<file path="src/rtl/layerio_writer_if.sv">
// layerio_writer_if: control, stream and FIFO-write signals of layerio_writer
interface layerio_writer_if #(
  parameter int DATA_W = 256,
  parameter int CNT_W  = 16
);
  logic              start;
  logic [CNT_W-1:0]  size_w;
  logic [CNT_W-1:0]  total_vecs;
  logic              in_valid;
  logic [DATA_W-1:0] in_data;
  logic              in_ready;
  logic              wrreq;
  logic [DATA_W-1:0] d_value;
  logic              d_info_valid;
  logic              d_info_last_w;
  logic              d_info_last;
  logic              half_full;
  logic              full;
  logic              busy;
  logic              done_writing;
  logic              wrote_layer;
  logic              overflow_err;
  modport master (
    output start, size_w, total_vecs, in_valid, in_data, half_full, full,
    input  in_ready, wrreq, d_value, d_info_valid, d_info_last_w, d_info_last,
           busy, done_writing, wrote_layer, overflow_err
  );
  modport slave (
    input  start, size_w, total_vecs, in_valid, in_data, half_full, full,
    output in_ready, wrreq, d_value, d_info_valid, d_info_last_w, d_info_last,
           busy, done_writing, wrote_layer, overflow_err
  );
endinterface

</file>
<file path="src/rtl/layerio_writer.sv">
// layerio_writer: streams one layer of result vectors into the layer-IO FIFO with row/layer tags
module layerio_writer #(
  parameter int DATA_W = 256,
  parameter int CNT_W  = 16
) (
  input logic clk,
  input logic reset,
  layerio_writer_if.slave io
);
  typedef enum logic [1:0] {IDLE, WRITE, DONE} state_t;
  state_t state_q, state_d;
  logic [CNT_W-1:0] size_q, size_d, total_q, total_d, w_q, w_d, cnt_q, cnt_d;
  logic [DATA_W-1:0] val_q, val_d;
  logic fin_q, fin_d, wr_q, wr_d, lw_q, lw_d, l_q, l_d, wl_q, wl_d, ovf_q, ovf_d;
  logic go, xfer, last, last_w;
  assign io.in_ready      = (state_q == WRITE) && !io.half_full && !fin_q;
  assign io.wrreq         = wr_q;
  assign io.d_value       = val_q;
  assign io.d_info_valid  = wr_q;
  assign io.d_info_last_w = lw_q;
  assign io.d_info_last   = l_q;
  assign io.busy          = state_q != IDLE;
  assign io.done_writing  = state_q == DONE;
  assign io.wrote_layer   = wl_q;
  assign io.overflow_err  = ovf_q;
  always_comb begin
    go      = (state_q == IDLE) && io.start;
    xfer    = io.in_valid && io.in_ready;
    last    = cnt_q == total_q - CNT_W'(1);
    last_w  = last || (w_q == size_q - CNT_W'(1));
    state_d = state_q;
    size_d  = size_q;
    total_d = total_q;
    w_d     = w_q;
    cnt_d   = cnt_q;
    fin_d   = fin_q;
    if (go) begin
      size_d  = io.size_w;
      total_d = io.total_vecs;
      w_d     = '0;
      cnt_d   = '0;
      fin_d   = 1'b0;
      state_d = (io.size_w == '0 || io.total_vecs == '0) ? DONE : WRITE;
    end
    if (xfer) begin
      w_d   = last_w ? '0 : w_q + CNT_W'(1);
      cnt_d = cnt_q + CNT_W'(1);
      fin_d = last;
    end
    if (state_q == WRITE && wr_q && l_q) state_d = DONE;
    if (state_q == DONE) state_d = IDLE;
    // output stage is registered so the FIFO sees one write per transfer, one cycle later
    wr_d  = xfer;
    val_d = xfer ? io.in_data : '0;
    lw_d  = xfer && last_w;
    l_d   = xfer && last;
    wl_d  = (state_d == DONE) || (wl_q && !go);
    ovf_d = ovf_q || (wr_q && io.full);
  end
  always_ff @(posedge clk) begin
    if (reset) begin
      state_q <= IDLE;
      size_q  <= '0;
      total_q <= '0;
      w_q     <= '0;
      cnt_q   <= '0;
      fin_q   <= 1'b0;
      wr_q    <= 1'b0;
      val_q   <= '0;
      lw_q    <= 1'b0;
      l_q     <= 1'b0;
      wl_q    <= 1'b0;
      ovf_q   <= 1'b0;
    end else begin
      state_q <= state_d;
      size_q  <= size_d;
      total_q <= total_d;
      w_q     <= w_d;
      cnt_q   <= cnt_d;
      fin_q   <= fin_d;
      wr_q    <= wr_d;
      val_q   <= val_d;
      lw_q    <= lw_d;
      l_q     <= l_d;
      wl_q    <= wl_d;
      ovf_q   <= ovf_d;
    end
  end
endmodule

</file>
<file path="src/flat_wrapper.sv">
// flat-port wrapper written by rule: the top's interface ports become plain ports
module layerio_writer_flat 
#(
  parameter int DATA_W = 256,
  parameter int CNT_W  = 16
)
  (clk, reset, io_start, io_size_w, io_total_vecs, io_in_valid, io_in_data, io_half_full, io_full, io_in_ready, io_wrreq, io_d_value, io_d_info_valid, io_d_info_last_w, io_d_info_last, io_busy, io_done_writing, io_wrote_layer, io_overflow_err);
  layerio_writer_if #(.DATA_W(DATA_W), .CNT_W(CNT_W)) io_i ();
  input logic clk;
  input logic reset;
  input wire logic [$bits(io_i.start)-1:0] io_start;
  input wire logic [$bits(io_i.size_w)-1:0] io_size_w;
  input wire logic [$bits(io_i.total_vecs)-1:0] io_total_vecs;
  input wire logic [$bits(io_i.in_valid)-1:0] io_in_valid;
  input wire logic [$bits(io_i.in_data)-1:0] io_in_data;
  input wire logic [$bits(io_i.half_full)-1:0] io_half_full;
  input wire logic [$bits(io_i.full)-1:0] io_full;
  output wire logic [$bits(io_i.in_ready)-1:0] io_in_ready;
  output wire logic [$bits(io_i.wrreq)-1:0] io_wrreq;
  output wire logic [$bits(io_i.d_value)-1:0] io_d_value;
  output wire logic [$bits(io_i.d_info_valid)-1:0] io_d_info_valid;
  output wire logic [$bits(io_i.d_info_last_w)-1:0] io_d_info_last_w;
  output wire logic [$bits(io_i.d_info_last)-1:0] io_d_info_last;
  output wire logic [$bits(io_i.busy)-1:0] io_busy;
  output wire logic [$bits(io_i.done_writing)-1:0] io_done_writing;
  output wire logic [$bits(io_i.wrote_layer)-1:0] io_wrote_layer;
  output wire logic [$bits(io_i.overflow_err)-1:0] io_overflow_err;
  assign io_i.start = io_start;
  assign io_i.size_w = io_size_w;
  assign io_i.total_vecs = io_total_vecs;
  assign io_i.in_valid = io_in_valid;
  assign io_i.in_data = io_in_data;
  assign io_i.half_full = io_half_full;
  assign io_i.full = io_full;
  assign io_in_ready = io_i.in_ready;
  assign io_wrreq = io_i.wrreq;
  assign io_d_value = io_i.d_value;
  assign io_d_info_valid = io_i.d_info_valid;
  assign io_d_info_last_w = io_i.d_info_last_w;
  assign io_d_info_last = io_i.d_info_last;
  assign io_busy = io_i.busy;
  assign io_done_writing = io_i.done_writing;
  assign io_wrote_layer = io_i.wrote_layer;
  assign io_overflow_err = io_i.overflow_err;
  layerio_writer #(.DATA_W(DATA_W), .CNT_W(CNT_W)) u_core (.clk(clk), .reset(reset), .io(io_i));
endmodule
</file>
<file path="config.mk">
export PLATFORM = ihp-sg13g2
export DESIGN_NAME = layerio_writer_flat
export DESIGN_NICKNAME = d
export VERILOG_FILES = /design/src/rtl/layerio_writer_if.sv /design/src/rtl/layerio_writer.sv /design/src/flat_wrapper.sv
export SDC_FILE = /design/constraint.sdc
export NUM_CORES = 1
export LEC_CHECK = 0
export BUFFER_PORTS_ARGS = -buffer_cell sg13g2_buf_4
export CAP_MARGIN = 30
export CORE_ASPECT_RATIO = 0.5
export CORE_MARGIN = 24
export CORE_UTILIZATION = 40
export CTS_CLUSTER_DIAMETER = 150
export DETAILED_ROUTE_END_ITERATION = 6
export HOLD_SLACK_MARGIN = 0.02
export PLACE_DENSITY = 0.65
export SETUP_SLACK_MARGIN = 0.5
export SYNTH_ARGS = -nofsm -noshare
export SYNTH_HDL_FRONTEND = slang
export SYNTH_SLANG_ARGS = --single-unit
</file>
<file path="constraint.sdc">
create_clock -name clk -period 2.4 [get_ports clk]
set_clock_uncertainty 0.1 [all_clocks]
set_input_delay 0.36 -clock clk [delete_from_list [all_inputs] [get_ports clk]]
set_output_delay 0.36 -clock clk [all_outputs]
set_load 0.02 [all_outputs]
</file>
==> key figures, run 1 <==
Clocking
  • Max Buffers Root-to-Sink: 3
  • CTS tree: built
  • TritonCTS Sinks: 328
  • Hold-fix buffers at CTS: 0
  • Clock root buffer: buf_16
  • CTS clk-pin slew, worst paths: 30 ps
  • Number of buffers created by CTS: 50
  • Clock latency on the worst-skew pair: 270 ps
  • # H-tree levels: 3

Synthesis
  • Post-synthesis cell count: 1117
  • Seq/Total Area, Yosys: 68.13%
  • Top cells by area, synth: dfrbpq_1 68%, and2_1 11%, nand2_1 2.8%
  • Netlist cell types: 34
  • Yosys reg bits: 328
  • Most area-hungry cell type in the Yosys netlist: dfrbpq_1
  • YS warnings: 1
  • Synth Cell Area: 23580 um2
  • Mapped Avg Cell Area: 21.11 um2
  • Yosys top cell area share: 68.13%

Worst hold path
  • Hold path start: io_in_data[8]
  • Hold Path Class: primary input to flop

Timing
  • Slew headroom: 87.08%
  • Max-slew violations: 0
  • Max-fanout violation count: 0
  • Hold Vio Cnt, Final: 0
  • RSZ-0062 raised after global routing: false
  • Final worst-path cycle share: 74.42%
  • Slack of the critical path: 613.9 ps
  • Final setup viols: 0
  • Measured slew at the worst slew-check pin: 324.1 ps
  • FMAX: 559.9 MHz
  • Fin Setup TNS: 0 ps
  • Fin crit period: 1786 ps

Global route
  • Number of global-route vias before repair: 10590
  • Largest net degree at the start of global routing: 9
  • First-pass GRT wire length: 99050 um
  • Overall routing resource usage: 10.78%
  • Global route overflow: 0
  • Initial antenna violation count: 0

Setup path
  • CP bufs+invs: 2
  • Critical path origin: u_core.total_q[3]
  • CP max-delay cell: or4_1
  • Critical Path Start Type: flop
  • Worst path arrival time: 1830 ps
  • Setup CP Type: flop to flop
  • FF-to-FF Start: u_core.total_q[3]
  • CP Cell Sequence: or4_1 -> nor4_2 -> a21oi_1 -> nand2b_1 -> and2_1 -> a221oi_1 -> buf_4 -> buf_8 -> nand4_1 -> o21ai_1
  • Max FO, Critical Path: 7
  • Crit path max-delay family: simple AND/OR/NAND/NOR gates
  • Critical path capture point type: flop
  • Critical path required time: 2440 ps
  • Largest stage delay on the critical path: 310 ps

Placed design
  • Post-DP HPWL: 63050 um
  • Dpl ws: 331.7 ps
  • Buffers on Ports: 558
  • Placer congestion estimate: 0.5324

Power
  • VDD IR max: 6976 uV
  • Static Leak: 1587 nW
  • Power per cell area: 366.5 nW/um2

Finish
  • Share of cells above drive strength 1: 32.08%
  • Final net count: 2362
  • Synthesis-to-finish area growth: 55.82%
  • Fill cell count: 2743
  • Number of diodes: 0

Drt
  • DRT Wirelength: 73220 um
  • Routed via count: 10400
  • DR iter-0 viols: 455
  • Pre-antenna DRT Iters: 4
  • Detailed-route DRC error count: 0
  • Number of vias per cell: 5.014
  • ANT nets after route: 0
  • Wire per inst: 35.32 um

Floorplanning
  • Starting Density: 41.32%
  • Well Taps: 0
  • IO Count: 559
  • Chip width: 391.4 um
  • Core Area: 57080 um2
  • FP Rows: 44
  • Die area: 85990 um2
  • Die Ht: 219.7 um

Run status
  • Status: completed

Run
  • Max-cap viol count: 0
final cells by class:
cell class | instances | area (um2) | area share, %
timing repair buffer | 650 | 8905 | 24.23
multi-input combinational | 686 | 6664 | 18.14
sequential | 328 | 16080 | 43.76
tie | 328 | 2380 | 6.478
inverter | 24 | 132.5 | 0.3604
clock buffer | 57 | 2586 | 7.036
layout by cell type (no fill, tap or decap):
| master | netlist | layout |
|---|---|---|
| inv_1 | 24 | 23 |
| nor4_2 | 3 | 9 |
| nor2_2 | 1 | 1 |
| or3_1 | 2 | 2 |
| nand3b_1 | 5 | 5 |
| xor2_1 | 15 | 15 |
| tiehi | 1 | 328 |
| and2_1 | 276 | 276 |
| and4_1 | 7 | 5 |
| a21o_1 | 5 | 5 |
| a21oi_1 | 66 | 66 |
| o21ai_1 | 31 | 31 |
| and4_2 | 0 | 2 |
| nor3_2 | 0 | 2 |
| mux2_1 | 14 | 14 |
| buf_1 | 55 | 65 |
| or2_1 | 8 | 8 |
| nand4_1 | 14 | 14 |
| inv_2 | 0 | 1 |
| nand2_1 | 92 | 91 |
| buf_8 | 10 | 5 |
| nor2b_1 | 14 | 14 |
| or4_1 | 3 | 3 |
| buf_2 | 10 | 19 |
| nand2_2 | 0 | 1 |
| mux2_2 | 1 | 1 |
| dfrbpq_2 | 0 | 6 |
| a221oi_1 | 6 | 6 |
| nand3_1 | 21 | 21 |
| nor2_1 | 30 | 30 |
| dfrbpq_1 | 328 | 322 |
| buf_16 | 1 | 57 |
| nor4_1 | 20 | 14 |
| nand2b_1 | 12 | 12 |
| a22oi_1 | 7 | 7 |
| and3_1 | 8 | 8 |
| xnor2_1 | 15 | 15 |
| nor3_1 | 10 | 8 |
| buf_4 | 2 | 561 |
cell families after synthesis:
group | Yosys count | share of synthesized area (%)
compound gates | 115 | 4.692
xor+xnor | 30 | 1.846
buf+inv | 102 | 3.947
flops | 328 | 68.13
mux | 15 | 1.162
other cells | 1 | 0.03077
simple gates | 526 | 20.19
registers in the layout, indices dropped and copies added (netlist names):
| signal | cells |
|---|---|
| u_core.io.d_info_valid | 1 |
| u_core.w_q | 16 |
| u_core.cnt_q | 16 |
| u_core.io.wrote_layer | 1 |
| u_core.size_q | 16 |
| u_core.io.d_value | 256 |
| u_core.io.overflow_err | 1 |
| u_core.fin_q | 1 |
| u_core.io.d_info_last_w | 1 |
| u_core.total_q | 16 |
| u_core.io.d_info_last | 1 |
| u_core.state_q | 2 |
metrics by stage:
step | total power (W) | area, um2 | std cells | utilization (%) | hold WS [ps]
6_report | 0.01347 | 36750 | 2073 | 64.38 | 129.7
5_1_grt | 0.01380 | 36750 | 2073 | 64.38 | 70.79
4_1_cts | 0.01350 | 36470 | 2062 | 63.89 | 71.34
3_5_place_dp | 0.008366 | 33860 | 2002 | 59.32 | 189.8
3_3_place_gp | 0.008357 | 33860 | 2002 | 59.32 | 180.1
2_1_floorplan | 0.007968 | 25960 | 1444 | - | 185.7
worst paths after layout:
path                                  to  slack, ps  cells after the start
setup / recovery          u_core.w_q[12]        610                     10
hold / removal      u_core.io.d_value[8]        130                      2
setup reg to reg          u_core.w_q[12]        610                     10
hold reg to reg   u_core.io.overflow_err        190                      2
routing by layer:
metal	GRT usage, %	wire length, um	vias to the layer above
Metal3	13.01	23490	129
Metal5	0.7904	1441	-
Metal4	0.5528	1488	26
Metal2	30.71	46800	4760
Metal1	-	-	5480
cells in the mapped netlist, drive strengths merged:
master    n
nand3    21
nand4    14
buf      78
a21oi    66
or2       8
dfrbpq  328
nand2    92
nor2     31
a21o      5
nor4     23
xnor2    15
tiehi     1
xor2     15
and2    276
nor2b    14
and3      8
o21ai    31
mux2     15
a221oi    6
inv      24
and4      7
nor3     10
nand2b   12
or4       3
nand3b    5
a22oi     7
or3       2
power breakdown:
part           total, W  internal, W  switching, W
sequential      0.00757      0.00753     0.0000453
combinational  0.000774     0.000428      0.000346
clock           0.00512      0.00345       0.00167
total            0.0135       0.0114       0.00206
timing repair:
action	CTS	global route
hold endpoints to repair	0	0
endpoints found under the setup margin	45	160
gates resized for setup	1	40
pin swaps	2	14
setup buffers	3	11
No activity file was read; power rests on OpenSTA's default activity.
==> inputs of run 2 (changes only) <==
==> constraint.sdc (replaced) <==
create_clock -name clk -period 1.8 [get_ports clk]
set_clock_uncertainty 0.1 [all_clocks]
set_input_delay 0.27 -clock clk [delete_from_list [all_inputs] [get_ports clk]]
set_output_delay 0.27 -clock clk [all_outputs]
set_load 0.02 [all_outputs]
==> key figures, run 2 (synthesized netlist as in run 1, its figures left out) <==
Run status
  • Status: completed

Finish
  • Number of diodes: 0 (unchanged)
  • Max reg flops: 256 (unchanged)
  • Most common library cell in the layout ignoring fill and taps: buf_4
  • Share of cells above drive strength 1: 31.98% (-0.10 points)
  • Synthesis-to-finish area growth: 84.71%
  • Most frequent cells in the layout: 564 x buf_4, 328 x tiehi, 321 x dfrbpq_1
  • Final net count: 2672 (+13%)

Floorplanning
  • Well Taps: 0 (unchanged)
  • Die area: 85990 um2 (unchanged)
  • FP Rows: 44 (unchanged)
  • IO Count: 559 (unchanged)
  • Chip width: 391.4 um (unchanged)
  • Die Ht: 219.7 um (unchanged)
  • Core Area: 57080 um2 (unchanged)
  • Starting Density: 41.32% (unchanged)

Worst hold path
  • Hold path start: io_in_data[62]
  • Hold Path Class: primary input to flop
  • Hold Path Depth: 2 (unchanged)

Power
  • Flop pwr share: 54.3% (-2.0 points)
  • VDD IR max: 18670 uV (+170%)
  • Static Leak: 1388 nW (-13%)
  • Internal cell power: 0.01559 W (+37%)
  • Combinational power share: 8.5% (+2.8 points)
  • Overall Power: 0.01855 W (+38%)
  • Switching Share: 15.94% (+0.65 points)
  • Switching pwr: 0.002956 W (+44%)
  • Clk pwr share: 37.2% (-0.8 points)
  • Power per cell area: 425.9 nW/um2 (+16%)

Run
  • Max-cap viol count: 0 (unchanged)

Clocking
  • Number of buffers created by CTS: 50 (unchanged)
  • # H-tree levels: 3 (unchanged)
  • Clock latency on the worst-skew pair: 270 ps (about the same)
  • CTS clk-pin slew, worst paths: 30 ps (about the same)
  • Clock root buffer: buf_16
  • TritonCTS Sinks: 328 (unchanged)
  • Max Buffers Root-to-Sink: 3 (unchanged)
  • CTS tree: built

Timing
  • FMAX: 567.2 MHz (+1.3%)
  • RSZ-0062 raised after global routing: true
  • Slew headroom: 88.79% (+1.7 points)
  • Max-fanout violation count: 0 (unchanged)
  • Final setup viols: 0 (unchanged)
  • Measured slew at the worst slew-check pin: 281.1 ps (-42.96 ps)
  • Hold Vio Cnt, Final: 0 (unchanged)
  • Fin crit period: 1763 ps (-23.07 ps)
  • Max-slew violations: 0 (unchanged)
  • Final worst-path cycle share: 97.94% (+24 points)
  • Slack of the critical path: 37.02 ps (-576.9 ps)

Drt
  • Wire per inst: 34.08 um (-3.5%)
  • Metal2 WL: 51960 um (+11%)
  • ANT nets after route: 0 (unchanged)
  • Routed Metal3 length: 25510 um (+8.6%)
  • Number of vias per cell: 5.129 (+2.3%)
  • Detail Route Metal4 WL: 3485 um (+130%)
  • DR iter-0 viols: 620 (+36%)
  • Detailed-route DRC error count: 0 (unchanged)
  • Routed via count: 12220 (+18%)
  • Pre-antenna DRT Iters: 4 (unchanged)
  • DRT Wirelength: 81220 um (+11%)

Placed design
  • Post-DP HPWL: 60850 um (-3.5%)
  • Buffers on Ports: 558 (unchanged)
  • Placer congestion estimate: 0.5334 (+0.19%)
  • Dpl ws: -50.40 ps (-382.1 ps)

Setup path
  • Critical path capture point type: flop
  • Critical Path Start Type: flop
  • Worst path arrival time: 1810 ps (-20 ps)
  • Reg2reg path depth: 12 (+2)
  • Max FO, Critical Path: 6 (-1)
  • Critical path required time: 1850 ps (-590 ps)
  • FF-to-FF Start: u_core.size_q[0]
  • Critical path origin: u_core.size_q[0]
  • Setup CP Type: flop to flop

Global route
  • Number of global-route vias before repair: 11820 (+12%)
  • Global route overflow: 0 (unchanged)
  • Initial antenna violation count: 0 (unchanged)
  • Largest net degree at the start of global routing: 9 (unchanged)
  • First-pass GRT wire length: 106500 um (+7.6%)
  • Overall routing resource usage: 11.38% (+0.61 points)
[run 2: power groups by stage]
| stage | combinational [W] | clock, W | sequential, W |
|---|---|---|---|
| final | 0.00157 | 0.00690 | 0.0101 |
| after global routing | 0.00168 | 0.00722 | 0.0101 |
| after CTS | 0.00144 | 0.00692 | 0.0101 |
| after detailed placement | 0.00104 | 0 | 0.0102 |
| after global placement | 0.00103 | 0 | 0.0102 |
| after floorplan | 0.000455 | 0 | 0.0102 |
[run 2: layout make-up]
class	instances	area, um2
Inverter	24	136.1
Timing Repair Buffer	960	15620
Tie cell	328	2380
Clock buffer	57	2586
Sequential cell	328	16080
Multi-Input combinational cell	686	6753
Fill cell	2071	13520
[run 2: path summary, 6_finish.rpt]
path / endpoint / slack (ps)
min reg2reg: u_core.io.overflow_err / 190
max reg2reg: u_core.w_q[5] / 40
max: u_core.w_q[5] / 40
min: u_core.io.d_value[62] / 50
[run 2: critical path: stages, from the launching register on]
cell and delay, ps:
dfrbpq_2 180, nor4_2 210, buf_2 160, buf_1 80, and3_1 140, nor3_2 40
o21ai_1 100, and4_1 180, a221oi_1 70, buf_2 140, buf_2 110, a21oi_1 80
o21ai_1 60
[run 2: per-layer routing]
metal	up-vias	track usage (%)	share of wire [%]
Metal5	-	0.07865	0.33
Metal4	10	0.3652	4.3
Metal3	352	13.70	31
Metal2	5752	33.66	64
Metal1	6108	-	-
[run 2: what timing repair did]
action,4_1_cts,5_1_grt
endpoints found under the hold margin,219,3
pin swaps,45,241
gates resized for setup,101,140
hold buffers,219,3
setup endpoints to repair,269,321
setup buffers,38,30
[run 2: stage by stage]
step / area [um2] / setup TNS (ps) / hold WS, ps / instances / utilization, %
after global routing: 43560 / -855.3 / 15.53 / 2383 / 76.31
after floorplan: 26220 / 0 / 185.7 / 1444 / -
after global placement: 34380 / 0 / 179.8 / 2035 / 60.22
after CTS: 41550 / 0 / 20.03 / 2350 / 72.79
after detailed placement: 34380 / -134.6 / 182.2 / 2036 / 60.24
final: 43560 / 0 / 53.96 / 2383 / 76.31
==> inputs of run 3 (changes only) <==
--- a/config.mk
+++ b/config.mk
@@ -12,6 +12,7 @@
 export CORE_UTILIZATION = 40
 export CTS_CLUSTER_DIAMETER = 150
 export DETAILED_ROUTE_END_ITERATION = 6
+export GPL_TIMING_DRIVEN = 0
 export HOLD_SLACK_MARGIN = 0.02
 export PLACE_DENSITY = 0.65
 export SETUP_SLACK_MARGIN = 0.5
==> key figures, run 3 (synthesized netlist as in run 1, its figures left out) <==
Run status
  • Status: finished, violations left
  • Failing checks: negative setup slack

Power
  • Switching pwr: 0.003042 W (+2.9%)
  • Flop pwr share: 53.9% (-0.4 points)
  • Static Leak: 1356 nW (-2.3%)
  • Clk pwr share: 37.1% (about the same)
  • Overall Power: 0.01873 W (+0.94%)
  • Power per cell area: 418.6 nW/um2 (-1.7%)
  • Combinational power share: 9.1% (+0.6 points)
  • Switching Share: 16.25% (+0.31 points)
  • Internal cell power: 0.01568 W (+0.57%)
  • VDD IR max: 11030 uV (-41%)

Timing
  • Hold Vio Cnt, Final: 0 (unchanged)
  • Max-fanout violation count: 0 (unchanged)
  • FMAX: 511.7 MHz (-9.8%)
  • Max-slew violations: 0 (unchanged)
  • RSZ-0062 raised after global routing: true
  • Measured slew at the worst slew-check pin: 364.3 ps (+83.19 ps)
  • Fin crit period: 1954 ps (+191.3 ps)
  • Fin Setup TNS: -1869 ps (-1869 ps)
  • Final worst-path cycle share: 108.6% (+11 points)
  • Slew headroom: 85.47% (-3.3 points)
  • Final setup viols: 15 (+15)
  • Slack of the critical path: -154.3 ps (-191.3 ps)

Setup path
  • Setup CP Type: flop to flop
  • Worst path arrival time: 1990 ps (+180 ps)
  • CP max-delay cell: dfrbpq_1
  • Max FO, Critical Path: 4 (-2)
  • Critical path capture point type: flop
  • Crit path max-delay family: buffers and inverters
  • Critical path required time: 1840 ps (about the same)
  • CP bufs+invs: 7 (+3)
  • Critical Path Start Type: flop
  • Largest stage delay on the critical path: 180 ps (-30 ps)
  • CP Cell Sequence: buf_8 -> nor4_2 -> buf_8 -> buf_16 -> nand3_1 -> buf_1 -> a221oi_1 -> a221oi_1 -> and4_1 -> a221oi_1 -> buf_8 -> buf_16 -> buf_2 -> nand4_1 -> o21ai_1

Finish
  • Number of diodes: 0 (unchanged)
  • Final net count: 2697 (+0.94%)
  • Finished Layout Cells: 2408 (+1.0%)
  • Most common library cell in the layout ignoring fill and taps: buf_4
  • Max reg flops: 256 (unchanged)
  • Util after Layout: 78.38% (+2.1 points)
  • Synthesis-to-finish area growth: 89.70%
  • Most frequent cells in the layout: 560 x buf_4, 328 x tiehi, 321 x dfrbpq_1
  • Post-layout instance area: 44740 um2 (+2.7%)
  • Share of cells above drive strength 1: 32.60% (+0.62 points)

Clocking
  • # H-tree levels: 3 (unchanged)
  • TritonCTS Sinks: 328 (unchanged)
  • Clock root buffer: buf_16
  • Clock latency on the worst-skew pair: 270 ps (about the same)
  • CTS tree: built
  • Number of buffers created by CTS: 50 (unchanged)
  • Max Buffers Root-to-Sink: 3 (unchanged)
  • CTS clk-pin slew, worst paths: 30 ps (about the same)

Drt
  • ANT nets after route: 0 (unchanged)
  • Routed Metal3 length: 29270 um (+15%)
  • Top routing layer used: Metal4
  • Pre-antenna DRT Iters: 5 (+1)
  • Detailed-route DRC error count: 0 (unchanged)
  • DRT Wirelength: 87120 um (+7.3%)
  • Wire per inst: 36.18 um (+6.2%)
  • DR iter-0 viols: 711 (+15%)
  • Metal2 WL: 54510 um (+4.9%)
  • Number of vias per cell: 5.224 (+1.9%)
  • Routed via count: 12580 (+2.9%)
  • Detail Route Metal4 WL: 3342 um (-4.1%)

Global route
  • Global route overflow: 0 (unchanged)
  • Number of global-route vias before repair: 12130 (+2.6%)
  • Overall routing resource usage: 12.16% (+0.77 points)
  • Largest net degree at the start of global routing: 9 (unchanged)
  • First-pass GRT wire length: 113000 um (+6.0%)
  • Initial antenna violation count: 0 (unchanged)

Placed design
  • Post-Place Cell Area: 34660 um2 (+0.80%)
  • Buffers on Ports: 557 (-0.18%)
  • Post-DP HPWL: 63740 um (+4.8%)
  • Placed insts: 2050 (+0.69%)
  • Placer congestion estimate: 0.5311 (-0.43%)

Floorplanning
  • Core Area: 57080 um2 (unchanged)
  • Starting Density: 41.32% (unchanged)
  • IO Count: 559 (unchanged)
  • Die area: 85990 um2 (unchanged)
  • FP Rows: 44 (unchanged)
  • Die Ht: 219.7 um (unchanged)
  • Well Taps: 0 (unchanged)
  • Chip width: 391.4 um (unchanged)

Run
  • Max-cap viol count: 0 (unchanged)

Worst hold path
  • Hold Path Class: primary input to flop
[run 3: worst paths after layout]
check,startpoint,end,slack [ps],cells past startpoint
min,io_in_data[120],u_core.io.d_value[120],50,2
max,u_core.size_q[2],u_core.w_q[2],-150,15
max reg2reg,u_core.size_q[2],u_core.w_q[2],-150,15
min reg2reg,u_core.io.overflow_err,u_core.io.overflow_err,180,2
[run 3: final cells by class]
cell class,count,area (um2)
inverter,24,136.1
multi-input combinational,686,6721
timing repair buffer,907,14890
buffer,78,1947
clock buffer,57,2586
fill,1971,12340
sequential,328,16080
tie,328,2380
[run 3: what timing repair did]
action / 4_1_cts / 5_1_grt
hold endpoints to repair: 203 / 24
setup endpoints to repair: 322 / 319
setup buffers: 25 / 49
resized for setup: 205 / 100
hold buffers: 203 / 24
pin swaps: 113 / 168
[run 3: power by group through the flow]
stage	combinational, W	sequential (W)	clock [W]
detailed placement	0.00107	0.0102	0
CTS	0.00153	0.0101	0.00691
floorplan	0.000455	0.0102	0
finish	0.00170	0.0101	0.00694
global route	0.00180	0.0101	0.00725
global placement	0.00104	0.0102	0
[run 3: through the flow]
stage	hold WS, ps	setup slack (ps)
2_1_floorplan	185.7	148.9
3_3_place_gp	177.7	-72.51
3_5_place_dp	179.7	-494.5
4_1_cts	20.16	-212.4
5_1_grt	15.49	-305.5
6_report	53.01	-154.3
[run 3: routing by layer]
layer   vias to the layer above  track usage [%]
Metal5                        -                0
Metal4                        0           0.3208
Metal3                      342            15.30
Metal2                     6069            35.27
Metal1                     6169                -
